## config.mk

```make
export PLATFORM = ihp-sg13g2
export DESIGN_NAME = ternary_weight_loader
export DESIGN_NICKNAME = d
export VERILOG_FILES = /design/src/rtl/ternary_pkg.sv /design/src/rtl/ternary_weight_bank.sv /design/src/rtl/ternary_weight_loader.sv
export SDC_FILE = /design/constraint.sdc
export NUM_CORES = 1
export LEC_CHECK = 0
export BUFFER_PORTS_ARGS = -buffer_cell sg13g2_buf_2
export CORE_MARGIN = 24
export CORE_UTILIZATION = 48
export CTS_BUF_LIST = sg13g2_buf_8
export DETAILED_ROUTE_END_ITERATION = 10
export PLACE_DENSITY_LB_ADDON = 0.08
export SLEW_MARGIN = 20
export SYNTH_ARGS = -nofsm -noshare
export SYNTH_HDL_FRONTEND = slang
export SYNTH_SLANG_ARGS = --single-unit
```

## constraint.sdc

```tcl
create_clock -name clk -period 19.2 [get_ports clk]
set_clock_uncertainty 0.05 [all_clocks]
set_input_delay 5.76 -clock clk [delete_from_list [all_inputs] [get_ports clk]]
set_output_delay 5.76 -clock clk [all_outputs]
set_load 0.005 [all_outputs]
```

## src/rtl/ternary_pkg.sv

```systemverilog
// Shared types and constants for the ternary weight loader.
// trit_t encoding: 01=+1, 11=-1, 00=0, 10=invalid (-2).
package ternary_pkg;

  typedef logic signed [1:0] trit_t;

  localparam trit_t TRIT_ZERO    = 2'sb00;
  localparam trit_t TRIT_POS     = 2'sb01;
  localparam trit_t TRIT_NEG     = 2'sb11;
  localparam trit_t TRIT_INVALID = 2'sb10;

  typedef enum logic [1:0] {
    IDLE   = 2'd0,
    MSB    = 2'd1,
    LSB    = 2'd2,
    COMMIT = 2'd3
  } load_state_t;

  // True for the one code that has no ternary meaning.
  function automatic logic trit_is_invalid(input trit_t t);
    return t == TRIT_INVALID;
  endfunction

endpackage

```

## src/rtl/ternary_weight_bank.sv

```systemverilog
// Shadow/active weight storage for the ternary weight loader.
// The shadow bank is written one column at a time. On commit, the active bank
// takes the shadow bank, and columns past last_col are forced to zero.
// Ports:
//   clk, rst  clock, asynchronous active-high reset (clears both banks)
//   wr_en     write wr_data into shadow column wr_col
//   wr_col    shadow column index
//   wr_data   one trit per row, row r at [2r+1:2r]
//   commit    copy shadow -> active, masking columns > last_col
//   last_col  index of the last used column
//   active    flattened active bank, weight[r][c] at [2(r*COLS+c)+1 : 2(r*COLS+c)]
module ternary_weight_bank
  import ternary_pkg::*;
#(
  parameter int unsigned ROWS = 16,
  parameter int unsigned COLS = 8
) (
  input  logic                       clk,
  input  logic                       rst,
  input  logic                       wr_en,
  input  logic [$clog2(COLS)-1:0]    wr_col,
  input  logic [2*ROWS-1:0]          wr_data,
  input  logic                       commit,
  input  logic [$clog2(COLS)-1:0]    last_col,
  output logic [2*ROWS*COLS-1:0]     active
);

  localparam int unsigned COL_W = $clog2(COLS);

  trit_t shadow_q [ROWS][COLS];
  trit_t active_q [ROWS][COLS];

  // Shadow bank: column write from the loader.
  always_ff @(posedge clk or posedge rst) begin
    if (rst) begin
      for (int unsigned r = 0; r < ROWS; r++) begin
        for (int unsigned c = 0; c < COLS; c++) begin
          shadow_q[r][c] <= TRIT_ZERO;
        end
      end
    end else if (wr_en) begin
      for (int unsigned r = 0; r < ROWS; r++) begin
        for (int unsigned c = 0; c < COLS; c++) begin
          if (COL_W'(c) == wr_col) begin
            shadow_q[r][c] <= trit_t'(wr_data[2*r +: 2]);
          end
        end
      end
    end
  end

  // Active bank: atomic commit. Masking here stops stale shadow columns from a
  // wider earlier load leaking into a narrower one.
  always_ff @(posedge clk or posedge rst) begin
    if (rst) begin
      for (int unsigned r = 0; r < ROWS; r++) begin
        for (int unsigned c = 0; c < COLS; c++) begin
          active_q[r][c] <= TRIT_ZERO;
        end
      end
    end else if (commit) begin
      for (int unsigned r = 0; r < ROWS; r++) begin
        for (int unsigned c = 0; c < COLS; c++) begin
          active_q[r][c] <= (COL_W'(c) <= last_col) ? shadow_q[r][c] : TRIT_ZERO;
        end
      end
    end
  end

  // Flatten the active bank row-major onto the output bus.
  always_comb begin
    active = '0;
    for (int unsigned r = 0; r < ROWS; r++) begin
      for (int unsigned c = 0; c < COLS; c++) begin
        active[2*(r*COLS+c) +: 2] = active_q[r][c];
      end
    end
  end

endmodule

```

## src/rtl/ternary_weight_loader.sv

```systemverilog
// Ternary weight loader: streams a MAX_IN_LEN x MAX_OUT_LEN matrix of 2-bit
// ternary weights in column by column, two beats per column (MSB plane, then
// LSB plane). Loads go into a shadow bank and are committed atomically.
// Optional macro: LOAD_CODE_CHECK_EN. When it is defined, an invalid code (10)
// on a used row is stored as 00 and sets the sticky uo_err flag.
// Ports:
//   clk, rst      clock, asynchronous active-high reset
//   start         begin a load (IDLE only); samples cfg_last_row/cfg_last_col
//   abort         cancel a load in progress; the active bank is left unchanged
//   cfg_last_row  index of the last used row
//   cfg_last_col  index of the last used column
//   ui_input      bit-plane word, bit i = row i
//   in_valid      ui_input valid
//   in_ready      loader accepts a beat (MSB/LSB states)
//   uo_weights    active bank, weight[r][c] at [2(r*MAX_OUT_LEN+c)+1 : 2(r*MAX_OUT_LEN+c)]
//   uo_busy       loader not idle
//   uo_done       one-cycle pulse during the commit cycle
//   uo_err        sticky invalid-code flag (always 0 without LOAD_CODE_CHECK_EN)
module ternary_weight_loader
  import ternary_pkg::*;
#(
  parameter int unsigned MAX_IN_LEN  = 16,
  parameter int unsigned MAX_OUT_LEN = 8
) (
  input  logic                                   clk,
  input  logic                                   rst,
  input  logic                                   start,
  input  logic                                   abort,
  input  logic [$clog2(MAX_IN_LEN)-1:0]          cfg_last_row,
  input  logic [$clog2(MAX_OUT_LEN)-1:0]         cfg_last_col,
  input  logic [MAX_IN_LEN-1:0]                  ui_input,
  input  logic                                   in_valid,
  output logic                                   in_ready,
  output logic [2*MAX_IN_LEN*MAX_OUT_LEN-1:0]    uo_weights,
  output logic                                   uo_busy,
  output logic                                   uo_done,
  output logic                                   uo_err
);

  localparam int unsigned ROW_W = $clog2(MAX_IN_LEN);
  localparam int unsigned COL_W = $clog2(MAX_OUT_LEN);

  load_state_t              state_q;
  load_state_t              state_d;
  logic [ROW_W-1:0]         last_row_q;
  logic [COL_W-1:0]         last_col_q;
  logic [COL_W-1:0]         col_q;
  logic [MAX_IN_LEN-1:0]    msb_q;

  logic                     beat;
  logic                     start_acc;
  logic                     msb_take;
  logic                     lsb_take;
  logic                     commit_en;
  logic [2*MAX_IN_LEN-1:0]  wr_data;
  trit_t                    code;
`ifdef LOAD_CODE_CHECK_EN
  logic                     row_err;
`endif

  // State register.
  always_ff @(posedge clk or posedge rst) begin
    if (rst) begin
      state_q <= IDLE;
    end else begin
      state_q <= state_d;
    end
  end

  // Next state and per-cycle strobes. Abort beats any beat or commit.
  always_comb begin
    state_d   = state_q;
    start_acc = 1'b0;
    msb_take  = 1'b0;
    lsb_take  = 1'b0;
    commit_en = 1'b0;
    uo_done   = 1'b0;
    beat      = in_valid & in_ready;
    case (state_q)
      IDLE: begin
        if (start) begin
          start_acc = 1'b1;
          state_d   = MSB;
        end
      end
      MSB: begin
        if (abort) begin
          state_d = IDLE;
        end else if (beat) begin
          msb_take = 1'b1;
          state_d  = LSB;
        end
      end
      LSB: begin
        if (abort) begin
          state_d = IDLE;
        end else if (beat) begin
          lsb_take = 1'b1;
          state_d  = (col_q == last_col_q) ? COMMIT : MSB;
        end
      end
      COMMIT: begin
        state_d = IDLE;
        if (!abort) begin
          commit_en = 1'b1;
          uo_done   = 1'b1;
        end
      end
      default: state_d = IDLE;
    endcase
  end

  // Control/datapath registers; ready and busy are registered from next state.
  always_ff @(posedge clk or posedge rst) begin
    if (rst) begin
      in_ready   <= 1'b0;
      uo_busy    <= 1'b0;
      last_row_q <= '0;
      last_col_q <= '0;
      col_q      <= '0;
      msb_q      <= '0;
    end else begin
      in_ready <= (state_d == MSB) || (state_d == LSB);
      uo_busy  <= (state_d != IDLE);
      if (start_acc) begin
        last_row_q <= cfg_last_row;
        last_col_q <= cfg_last_col;
        col_q      <= '0;
      end
      if (msb_take) begin
        msb_q <= ui_input;
      end
      if (lsb_take && (col_q != last_col_q)) begin
        col_q <= col_q + COL_W'(1);
      end
    end
  end

  // Column write data: merge the two planes, zero rows past last_row.
  always_comb begin
    wr_data = '0;
    code    = TRIT_ZERO;
`ifdef LOAD_CODE_CHECK_EN
    row_err = 1'b0;
`endif
    for (int unsigned i = 0; i < MAX_IN_LEN; i++) begin
      code = trit_t'({msb_q[i], ui_input[i]});
      if (ROW_W'(i) <= last_row_q) begin
`ifdef LOAD_CODE_CHECK_EN
        if (trit_is_invalid(code)) begin
          row_err = 1'b1;
        end else begin
          wr_data[2*i +: 2] = code;
        end
`else
        wr_data[2*i +: 2] = code;
`endif
      end
    end
  end

`ifdef LOAD_CODE_CHECK_EN
  // Sticky error: cleared by an accepted start, set by an invalid used code.
  always_ff @(posedge clk or posedge rst) begin
    if (rst) begin
      uo_err <= 1'b0;
    end else if (start_acc) begin
      uo_err <= 1'b0;
    end else if (lsb_take && row_err) begin
      uo_err <= 1'b1;
    end
  end
`else
  assign uo_err = 1'b0;
`endif

  ternary_weight_bank #(
    .ROWS (MAX_IN_LEN),
    .COLS (MAX_OUT_LEN)
  ) u_bank (
    .clk      (clk),
    .rst      (rst),
    .wr_en    (lsb_take),
    .wr_col   (col_q),
    .wr_data  (wr_data),
    .commit   (commit_en),
    .last_col (last_col_q),
    .active   (uo_weights)
  );

endmodule
```

# Word-level counts from Yosys, hierarchy flattened
# Cells that the tools add are included.
classes:
  addsub: 1
  n_lt_le_gt_ge: 22
  n_eq_ne: 14
  mux: 144
  n_bitwise: 1
  reduce_logical: 14
op_table:
  columns: ["cell", "count"]
  rows:
  - ["2-bit two-way mux", 133]
  - ["4-bit <= comparator, first input constant", 8]
  - ["3-bit by 4-bit <= comparator with 1-bit output, first input constant", 4]
  - ["2-bit AND reduction", 8]
  - ["3-bit equality test, first input constant", 4]
  - ["3-bit <= comparator, first input constant", 4]
  - ["2-bit by 4-bit <= comparator with 1-bit output, first input constant", 2]
  - ["1-bit two-way mux", 8]
  - ["2-bit case mux with 4 select lines", 1]
  - ["2-bit equality test, second input constant", 3]
  - ["2-bit by 3-bit equality test with 1-bit output, first input constant", 2]
  - ["2-bit by 3-bit <= comparator with 1-bit output, first input constant", 2]
  - ["3-bit two-way mux", 2]
  - ["2-bit by 1-bit equality test with 1-bit output, second input constant", 2]
  - ["1-bit by 4-bit <= comparator with 1-bit output, first input constant", 1]
  - ["2-bit nonzero test", 2]
  - ["3-bit by 1-bit adder with 3-bit output, second input constant", 1]
  - ["1-bit by 3-bit equality test with 1-bit output, first input constant", 1]
  - ["3-bit equality test", 1]
  - ["1-bit by 3-bit <= comparator with 1-bit output, first input constant", 1]
  - ["3-bit zero test", 1]
  - ["3-bit != test", 1]
  - ["2-bit zero test", 1]
  - ["1-bit bitwise AND", 1]
  - ["2 further kinds", 2]
totals:
  register_bits: 542
  inputBits: 28
  output_inout_bits: 260
  wordCells: 459

# Logic depth before layout (Yosys ltp)
# Gate-level depths: netlist of the first run.
logic_depth:
  ltp_word: 7
  depth_mapped: 10
  ltp_nobuf: 5

# Hierarchy
# From an unflattened synthesis of the first run, not the netlist that was laid out.
unflattened:
  cells_unflattened: 1771
  area_unflattened_um2: 40246.4
modules_own_cells:
  columns: ["mod", "n_inst", "cells_each", "area_each_um2", "seq_area_each_um2"]
  rows:
  - ["ternary_weight_bank", 1, 1617, 37385.1, 25082.3]
  - ["ternary_weight_loader", 1, 154, 2861.3, 1469.7]

# Worst setup path before layout of the first run
# Ideal clock, no wire load.
synth_timing:
  kind: "input port to output port"
  from: "input abort"
  to: "output uo_done"
  t_arrival_ns: 6.280
  t_required_ns: 13.390
  path_slack_ns: 7.110
  stages: 7
  cell_sequence: "nor2b_1 nand2_1 buf_4 inv_1 buf_8 buf_4 buf_2"
synth_via:
  elab_chain_cells: 2
synth_rtl:
  columns: ["item", "line", "text"]
  rows:
  - ["start: declaration", "ternary_weight_loader.sv:28", "input logic abort,"]
  - ["1-bit two-way mux", "ternary_weight_loader.sv:104", "if (!abort) begin"]
  - ["1-bit two-way mux", "ternary_weight_loader.sv:79", "case (state_q)"]
  - ["end: declaration", "ternary_weight_loader.sv:36", "output logic uo_done,"]
# No other way between the ends.

# Worst setup path in the final report of the first run
# Same ends and word-level chain as after synthesis.

==> metrics.cfg, run 1 <==
[run_status]
status=complete, but fails checks
failed_checks=fanout limit

[clocking]
clock_latency_ns=0.35
cts_sinks=542
cts_root_buf=buf_8
clockBufferDepth=3
postCtsHoldBufs=0
htreeDepth=4
ctsResizeCount=0
cts_made_buffers=85
cts_setup_buffers=0
clk_pin_slew_ns=0.03
cts_tree=done

[critical_path]
start_kind=input port
worstPathRequired_ns=13.39
cp_max_fo=6
critPathCaptureType=output port
rrSetupSlack_ns=17.02
critPathKind=in2out
arrival_ns=6.37

[cells_and_area]
drive_gt1_share_pct=18.8
final_nets=2139
stdcell_area_um2=44700
fin_cells=2122
fillCellCount=4135
antenna_cells=0
area_delta_synth_final_pct=12.7

[global_route]
metal4_usage_pct=0.0340
grt-busiest-layer=Metal2
grt_max_degree=17
use_metal3_pct=16.4
first_global_vias=14908
metal2_usage_pct=21.4
grt_pass1_wl_mm=119
grt_use_total_pct=9.36
overflow=0
antenna_found_initial=0

[synth]
synth_top_cell_area_share_pct=66.9
synth_largest_area_cell=dfrbpq_1
syn_inst=1654
yosysWarnings=1
syn_avg_cell_area_um2=24.0
synth.area.top_cells=dfrbpq_1 67%, mux2_1 14%, a21o_1 3.2%
synthXorXnorAreaFrac_pct=0.110
synth_nets=1682
syn-cell-area_um2=39700
muxShareOfSynthArea_pct=14.1
synth_compound_area_share_pct=6.58
synth.distinct_cells=34
synthSimpleGateAreaFrac_pct=6.68
yosysMostFrequentCell=dfrbpq_1
synth_comb_area_leader=multiplexers
ys_seq_elements=542
seq_area_frac_synth_pct=66.9
synth_ff_type=dfrbpq_1
synth_commonest_cells=542 x dfrbpq_1, 307 x mux2_1, 137 x inv_1

[detailed_routing]
wl_mm=81.2
post_drt_wl_per_cell_um=38.3
drc_errors=0
dr.first_iter.drc_count=444
ant_nets=0
drtPass1Iterations=4
via_count=13289
via_per_inst=6.26

[timing]
fmax_ghz=0.0821
min_period_over_period_pct=63.4
max_slew_margin_pct=69.3
drv_fanout=1
post-route-min-period_ns=12.18
setup_viol=0
fin_tns_setup_ns=0
drv_slew=0
tightest_slew_ns=0.769
grt_setup_unrepaired=false
hold_viol=0

[floorplanning]
die_area_um2=113000
coreArea_um2=81500
row_count=75
dieHeight_um=336
start_util_pct=48.7
n_tap_cell=0
boundaryPins=288
die_w_um=336

[flow_run]
maxCapViolCount=0

[power_and_ir_drop]
leakage_uw=2.60
p_per_area_nw_per_um2=60.6
peakVddDrop_mv=0.793

[place]
dpl.hpwl_mm=61.1
port_buffers=286
place_inst=2024
place.gp.congestion=0.536
dpl-instance-area_um2=42400

[worst_hold_path]
min-delay-path-class=reg2reg

==> sequential cells by signal, summed over array words and instances, names as in the netlist <==
| register | count |
|---|---|
| col_q | 3 |
| u_bank.shadow_q | 256 |
| last_row_q | 4 |
| last_col_q | 3 |
| in_ready | 1 |
| msb_q | 16 |
| state_q | 2 |
| u_bank.active | 256 |
| uo_busy | 1 |
==> final cells by class <==
class	count	area [µm²]	area share, %
clock buffers	97	2290	5.12
clock inverters	1	7.26	0.0162
inverters	137	746	1.67
multi-input cells	837	10900	24.4
flip-flops and latches	542	26600	59.4
tie cells	1	7.26	0.0162
repair buffers	507	4200	9.39
==> metal layers <==
layer | part of all wire [%] | routed length (µm) | up-vias
Metal5 | 0 | 0 | -
Metal4 | 0.95 | 771 | 0
Metal3 | 49 | 39600 | 86
Metal2 | 50 | 40900 | 6253
Metal1 | - | - | 6950
==> worst max-delay path, stage by stage <==
cell	delay, ns
buf_2	0.09
nor2b_1	0.06
nand2_1	0.12
inv_1	0.18
buf_2	0.14
==> final timing paths <==
path                                        end  cells after the start                 start
max                                     uo_done                      5                 abort
min                           u_bank.active[93]                      2  u_bank.shadow_q[163]
max reg2reg                 u_bank.shadow_q[48]                      6            state_q[1]
min reg2reg                   u_bank.active[93]                      2  u_bank.shadow_q[163]
max in group asynchronous  u_bank.shadow_q[227]                     10                   rst
min in group asynchronous    u_bank.active[154]                      2                   rst
==> cells in the final DEF, fill, tap and decap left out, types with 2 or more instances in the layout <==
cell        n
nor2b_1    16
buf_8      97
and4_1      6
nand3_1   100
nor4_2      2
a21o_1    100
a21oi_1     3
nand2_1     7
nor2_1     14
buf_2     286
a22oi_1    33
and3_1      4
buf_1     221
or2_1       3
mux2_1    307
and2_1    116
nor3_1      2
o21ai_1   104
xnor2_1     3
dfrbpq_1  542
inv_1     137
nand2_2     7
mux2_2      2
==> cells by family (layout without fill, tap and decap cells) <==
| family | after synthesis | in the layout |
|---|---|---|
| DFF | 542 | 542 |
| muxes | 309 | 309 |
| and+or+nand+nor | 284 | 284 |
| buffers and inverters | 274 | 742 |
| AOI/OAI and AO/OA | 241 | 241 |
| xor gates and xnor gates | 3 | 3 |
| other | 1 | 1 |
==> where the power goes <==
part	internal (µW)	total (µW)	switching (µW)
clock network	371	657	284
logic	121	293	171
registers	1700	1760	53.7
==> per-stage QoR <==
step	power [µW]	utilization [%]	hold slack [ns]	setup WS, ns
CTS	2730	54.9	0.239	6.98
global placement	2070	52.0	0.227	6.96
finish	2710	54.9	0.236	7.02
floorplan	1950	-	0.217	4.08
detailed placement	2080	52.0	0.228	6.99
global route	2800	54.9	0.258	6.91
No activity file was read; power rests on OpenSTA's default activity.
==> run 2: changes to the inputs <==
==> constraint.sdc (replaced) <==
create_clock -name clk -period 11.2 [get_ports clk]
set_clock_uncertainty 0.05 [all_clocks]
set_input_delay 3.36 -clock clk [delete_from_list [all_inputs] [get_ports clk]]
set_output_delay 3.36 -clock clk [all_outputs]
set_load 0.005 [all_outputs]
==> metrics.cfg, run 2 (same netlist as run 1, synthesis figures left out) <==
[clocking]
cts_root_buf=buf_8  ; unchanged
cts_made_buffers=85  ; unchanged
clockBufferDepth=3  ; unchanged
cts_tree=done  ; unchanged
htreeDepth=4  ; unchanged
clock_latency_ns=0.35  ; about the same
cts_sinks=542  ; unchanged
clk_pin_slew_ns=0.03  ; about the same
cts_setup_buffers=0  ; unchanged
ctsResizeCount=0  ; unchanged
postCtsHoldBufs=0  ; unchanged

[cells_and_area]
antenna_cells=0  ; unchanged
final_nets=2133  ; was 2139
area_delta_synth_final_pct=12.6  ; was 12.7%
fillCellCount=4214  ; was 4135
final_cell_mix=542 x dfrbpq_1, 307 x mux2_1, 286 x buf_2  ; unchanged
seq_area_um2=26600  ; unchanged
drive_gt1_share_pct=18.9  ; was 18.8%
layout_commonest_cell=dfrbpq_1  ; unchanged
fin_util_pct=54.8  ; was 54.9%
multi_input_area_um2=10900  ; unchanged

[timing]
fmax_ghz=0.128
fin_tns_setup_ns=0  ; unchanged
tightest_slew_ns=0.742  ; was 0.769 ns
drv_slew=0  ; unchanged
min_period_over_period_pct=69.6
grt_setup_unrepaired=false  ; unchanged
max_slew_margin_pct=70.4  ; was 69.3%
drv_fanout=1  ; unchanged
setup_viol=0  ; unchanged
post-route-min-period_ns=7.79
hold_viol=0  ; unchanged

[critical_path]
cp-startpoint=abort  ; unchanged
reg2reg_depth=10  ; was 6
path_depth=6  ; was 5
regToRegStartpoint=state_q[1]  ; unchanged
arrival_ns=4.38  ; was 6.37 ns
critPathCaptureType=output port  ; unchanged
crit_chain=buf_2 > nor2b_1 > nand2_1 > inv_1 > buf_1 > buf_2  ; was buf_2 > nor2b_1 > nand2_1 > inv_1 > buf_2
critPathTopFamily=buffers and inverters  ; unchanged
slowest_stage=buf_1  ; was inv_1
start_kind=input port  ; unchanged
critPathMostFrequentCell=buf_2  ; unchanged
worstPathRequired_ns=7.79  ; was 13.39 ns
cp_max_fo=8  ; was 6
max_stage_delay_ns=0.26  ; was 0.18 ns
crit_buf_inv=4  ; was 3
critPathKind=in2out  ; unchanged

[power_and_ir_drop]
p_int_uw=3770  ; was 2200 µW
comb_power_share_pct=10.8  ; about the same
p_clk_share_pct=24.3  ; about the same
p_per_area_nw_per_um2=104  ; was 60.6 nW/µm²
switching_share_pct=18.8  ; about the same
leakage_uw=2.59  ; was 2.60 µW
seqPwrFrac_pct=64.9  ; about the same
peakVddDrop_mv=1.71  ; was 0.793 mV
power.switching_uw=872  ; was 509 µW

[global_route]
overflow=0  ; unchanged
grt_use_total_pct=9.38  ; was 9.36%
first_global_vias=14893  ; was 14908
grt_pass1_wl_mm=119  ; about the same
antenna_found_initial=0  ; unchanged
grt_max_degree=17  ; unchanged

[floorplanning]
dieHeight_um=336  ; unchanged
n_tap_cell=0  ; unchanged
die_w_um=336  ; unchanged
boundaryPins=288  ; unchanged
die_area_um2=113000  ; unchanged
coreArea_um2=81500  ; unchanged
start_util_pct=48.7  ; unchanged
row_count=75  ; unchanged

[detailed_routing]
via_per_inst=6.33  ; was 6.26
drt-metal2-wl_mm=41.7  ; was 40.9 mm
ant_nets=0  ; unchanged
wl_mm=81.8  ; was 81.2 mm
dr_wl_metal4_um=696  ; was 771 µm
top_layer=Metal4  ; unchanged
dr.first_iter.drc_count=503  ; was 444
drc_errors=0  ; unchanged
drtPass1Iterations=5  ; was 4
post_drt_wl_per_cell_um=38.7  ; was 38.3 µm
via_count=13394  ; was 13289
metal3RoutedLength_mm=39.4  ; was 39.6 mm

[flow_run]
maxCapViolCount=0  ; unchanged

[place]
dpl.hpwl_mm=61.6  ; was 61.1 mm
port_buffers=286  ; unchanged
place.gp.congestion=0.536  ; about the same

[worst_hold_path]
min-delay-path-class=reg2reg  ; unchanged
hp-start=u_bank.shadow_q[210]  ; was u_bank.shadow_q[163]
min_delay_path_depth=2  ; unchanged

[run_status]
status=complete, but fails checks  ; unchanged
failed_checks=fanout limit  ; unchanged

-- run 2: cell types whose count changed in the layout (fill, tap and decap cells not counted), sizes merged --
| cell | change |
|---|---|
| buf | -6 |
-- run 2: area by class of cell --
type,instances,share of cell area [%]
Clock buffer,97,5.12
Clock inverter,1,0.0162
Inverter,137,1.67
Multi-Input combinational cell,837,24.4
Sequential cell,542,59.4
Tie cell,1,0.0162
Timing Repair Buffer,501,9.30
-- run 2: power by group through the flow --
| stage | registers [µW] | logic [µW] | clock network [µW] |
|---|---|---|---|
| after detailed placement | 3040 | 521 | 0 |
| after global routing | 3030 | 569 | 1200 |
| after CTS | 3020 | 524 | 1130 |
| final | 3010 | 502 | 1130 |
| after floorplan | 3050 | 252 | 0 |
| after global placement | 3040 | 517 | 0 |
-- run 2: path summary, 6_finish.rpt --
path	to	slack, ns
worst max-delay path	uo_done	3.41
min in group asynchronous	u_bank.active[178]	3.20
max in group asynchronous	u_bank.shadow_q[23]	5.91
worst max register to register	u_bank.active[164]	8.86
worst min-delay path	u_bank.active[44]	0.24
worst min register to register	u_bank.active[44]	0.24
-- run 2: stage by stage --
step / hold slack, ns / std cells / power, µW / area [µm²] / setup WS [ns]
after global placement: 0.227 / 2018 / 3560 / 42400 / 3.42
after detailed placement: 0.232 / 2018 / 3560 / 42400 / 3.40
final: 0.236 / 2116 / 4640 / 44700 / 3.41
after global routing: 0.256 / 2116 / 4800 / 44700 / 3.28
after CTS: 0.240 / 2116 / 4670 / 44700 / 3.40
after floorplan: 0.217 / 1654 / 3300 / 39700 / 3.01
-- run 2: worst reg2reg max path: cells and delay by family (launching register included) --
kind            cells  stage delay [ns]
compound gates      1             0.05
buf+inv             7             1.47
flops               1             0.25
simple gates        2             0.39
-- run 2: metal layers --
metal / vias up / track usage (%)
Metal1: 6954 / -
Metal2: 6343 / 21.8
Metal3: 97 / 16.2
Metal4: 0 / 0
Metal5: - / 0
==> run 3: changes to the inputs <==
--- a/config.mk
+++ b/config.mk
@@ -5,6 +5,7 @@
 export SDC_FILE = /design/constraint.sdc
 export NUM_CORES = 1
 export LEC_CHECK = 0
+export ABC_AREA = 1
 export BUFFER_PORTS_ARGS = -buffer_cell sg13g2_buf_2
 export CORE_MARGIN = 24
 export CORE_UTILIZATION = 48
==> constraint.sdc (replaced) <==
create_clock -name clk -period 6.67 [get_ports clk]
set_clock_uncertainty 0.05 [all_clocks]
set_input_delay 2.001 -clock clk [delete_from_list [all_inputs] [get_ports clk]]
set_output_delay 2.001 -clock clk [all_outputs]
set_load 0.005 [all_outputs]
==> metrics.cfg, run 3 <==
[synth]
synthXorXnorAreaFrac_pct=0.146  ; was 0.110%
synth.distinct_cells=22  ; was 34
ys_seq_elements=542  ; unchanged
synth_nets=2110  ; was 1682
synth_compound_area_share_pct=11.7  ; was 6.58%
syn_inst=2082  ; was 1654
synth_ff_type=dfrbpq_1  ; unchanged
syn_avg_cell_area_um2=19.1  ; was 24.0 µm²
yosysWarnings=1  ; unchanged
synth_top_cell_area_share_pct=66.8  ; was 66.9%
syn-cell-area_um2=39800  ; was 39700 µm²
synth.area.top_cells=dfrbpq_1 67%, o21ai_1 11%, nand2_1 6.5%  ; was dfrbpq_1 67%, mux2_1 14%, a21o_1 3.2%
synth_largest_area_cell=dfrbpq_1  ; unchanged
synth_commonest_cells=542 x dfrbpq_1, 487 x o21ai_1, 358 x nand2_1  ; was 542 x dfrbpq_1, 307 x mux2_1, 137 x inv_1
muxShareOfSynthArea_pct=1.78  ; was 14.1%
yosysMostFrequentCell=dfrbpq_1  ; unchanged
synthSimpleGateAreaFrac_pct=11.3  ; was 6.68%
seq_area_frac_synth_pct=66.8  ; was 66.9%
synth_comb_area_leader=compound AO/OA/AOI/OAI gates  ; was multiplexers

[power_and_ir_drop]
leakage_uw=2.52  ; was 2.59 µW
peakVddDrop_mv=2.24  ; was 1.71 mV
p_per_area_nw_per_um2=189  ; was 104 nW/µm²
p_clk_share_pct=22.3  ; was 24.3%
comb_power_share_pct=14.1  ; was 10.8%
seqPwrFrac_pct=63.7  ; was 64.9%
power.switching_uw=1760  ; was 872 µW
power_uw=8470  ; was 4640 µW
p_int_uw=6710  ; was 3770 µW
switching_share_pct=20.7  ; was 18.8%

[detailed_routing]
dr.first_iter.drc_count=595  ; was 503
via_count=15926  ; was 13394
drtPass1Iterations=4  ; was 5
wl_mm=85.7  ; was 81.8 mm
drc_errors=0  ; unchanged
via_per_inst=6.13  ; was 6.33
ant_nets=0  ; unchanged
post_drt_wl_per_cell_um=32.9  ; was 38.7 µm

[timing]
tightest_slew_ns=0.734  ; was 0.742 ns
grt_setup_unrepaired=false  ; unchanged
drv_slew=0  ; unchanged
post-route-min-period_ns=4.81
setup_viol=0  ; unchanged
fmax_ghz=0.208
fin_tns_setup_ns=0  ; unchanged
min_period_over_period_pct=72.1
whs_ns=0.238  ; was 0.236 ns
hold_viol=0  ; unchanged
drv_fanout=1  ; unchanged
max_slew_margin_pct=70.7  ; was 70.4%

[clocking]
cts_root_buf=buf_8  ; unchanged
htreeDepth=4  ; unchanged
cts_tree=done  ; unchanged
clock_latency_ns=0.36  ; was 0.35 ns
ctsResizeCount=0  ; unchanged
cts_setup_buffers=0  ; unchanged
clk_pin_slew_ns=0.03  ; about the same
cts_sinks=542  ; unchanged
cts_made_buffers=85  ; unchanged
postCtsHoldBufs=0  ; unchanged
clockBufferDepth=3  ; unchanged

[critical_path]
start_kind=input port  ; unchanged
critPathKind=in2out  ; unchanged
critPathCaptureType=output port  ; unchanged
critPathMostFrequentCell=buf_2  ; unchanged
cp_max_fo=6  ; was 8
max_stage_delay_ns=0.47  ; was 0.26 ns
crit_chain=buf_2 > nor3_1 > buf_2  ; was buf_2 > nor2b_1 > nand2_1 > inv_1 > buf_1 > buf_2
arrival_ns=2.76  ; was 4.38 ns
slowest_stage=nor3_1  ; was buf_1
worstPathRequired_ns=4.62  ; was 7.79 ns

[cells_and_area]
fin_util_pct=55.0  ; was 54.8%
final_cell_mix=542 x dfrbpq_1, 487 x o21ai_1, 358 x nand2_1  ; was 542 x dfrbpq_1, 307 x mux2_1, 286 x buf_2
drive_gt1_share_pct=15.3  ; was 18.9%
fillCellCount=4458  ; was 4214
antenna_cells=0  ; unchanged
final_nets=2617  ; was 2133
layout_commonest_cell=dfrbpq_1  ; unchanged
area_delta_synth_final_pct=12.8  ; was 12.6%
stdcell_area_um2=44900  ; was 44700 µm²

[place]
dpl.hpwl_mm=66.1  ; was 61.6 mm
dpl-instance-area_um2=42600  ; was 42400 µm²
place.gp.congestion=0.538  ; was 0.536
port_buffers=286  ; unchanged

[floorplanning]
boundaryPins=288  ; unchanged
row_count=75  ; unchanged
die_w_um=336  ; about the same
n_tap_cell=0  ; unchanged
start_util_pct=48.8  ; was 48.7%
die_area_um2=113000  ; about the same
dieHeight_um=336  ; about the same
coreArea_um2=81500  ; unchanged

[worst_hold_path]
min-delay-path-class=reg2reg  ; unchanged

[global_route]
grt_max_degree=17  ; unchanged
antenna_found_initial=0  ; unchanged
grt_pass1_wl_mm=126  ; was 119 mm
first_global_vias=16820  ; was 14893
grt_use_total_pct=9.74  ; was 9.38%
overflow=0  ; unchanged

[run_status]
status=complete, but fails checks  ; unchanged
failed_checks=fanout limit  ; unchanged

[flow_run]
maxCapViolCount=0  ; unchanged

==> run 3: cell count changes in the layout (fill, tap and decap cells not counted), sizes merged, moves of 97 or more <==
cell,before,now
a21o,100,3
and2,116,0
inv,138,277
mux2,309,39
nand2,14,362
o21ai,104,487
==> run 3: routing by layer <==
metal,vias up,routed length (µm),GRT usage (%)
Metal5,-,0,0
Metal4,0,1400,0.147
Metal3,176,39500,16.3
Metal2,7533,44700,23.2
Metal1,8217,-,-
==> run 3: power by group through the flow <==
| stage | combinational, µW | sequential (µW) | clock [µW] |
|---|---|---|---|
| floorplan | 544 | 5400 | 0 |
| global placement | 1220 | 5450 | 0 |
| detailed placement | 1230 | 5450 | 0 |
| CTS | 1230 | 5410 | 1900 |
| global route | 1350 | 5450 | 2010 |
| finish | 1190 | 5400 | 1890 |
==> run 3: cell families after synthesis <==
logic type,Yosys count
AOI/OAI and AO/OA,511
xor gates and xnor gates,4
buffers and inverters,415
DFF,542
muxes,39
other,1
and+or+nand+nor,570
==> run 3: path summary, 6_finish.rpt <==
kind / from / endpoint / slack (ns) / depth (start not counted)
setup / recovery: abort / uo_done / 1.86 / 3
hold / removal: u_bank.active[199] / u_bank.active[199] / 0.24 / 2
setup reg to reg: state_q[0] / u_bank.active[10] / 3.92 / 12
hold reg to reg: u_bank.active[199] / u_bank.active[199] / 0.24 / 2
max in group asynchronous: rst / u_bank.active[24] / 3.30 / 8
min in group asynchronous: rst / u_bank.shadow_q[161] / 1.84 / 2
==> run 3: per-stage QoR <==
stage                     setup slack [ns]  std cells
after CTS                             1.77       2600
after global placement                1.85       2502
final                                 1.86       2600
after floorplan                       2.09       2082
after global routing                  1.75       2600
after detailed placement              1.77       2502
==> run 3: critical path, delay by kind of cell <==
kind                   cells  cell delay, ns
buffers and inverters      2            0.28
and+or+nand+nor            1            0.47
==> run 3: layout make-up <==
class / count / area [µm²] / area share (%)
flip-flops and latches: 542 / 26600 / 59.2
multi-input cells: 1124 / 9910 / 22.1
repair buffers: 559 / 4580 / 10.2
clock buffers: 97 / 2290 / 5.10
inverters: 276 / 1510 / 3.37
clock inverters: 1 / 7.26 / 0.0162
tie cells: 1 / 7.26 / 0.0162
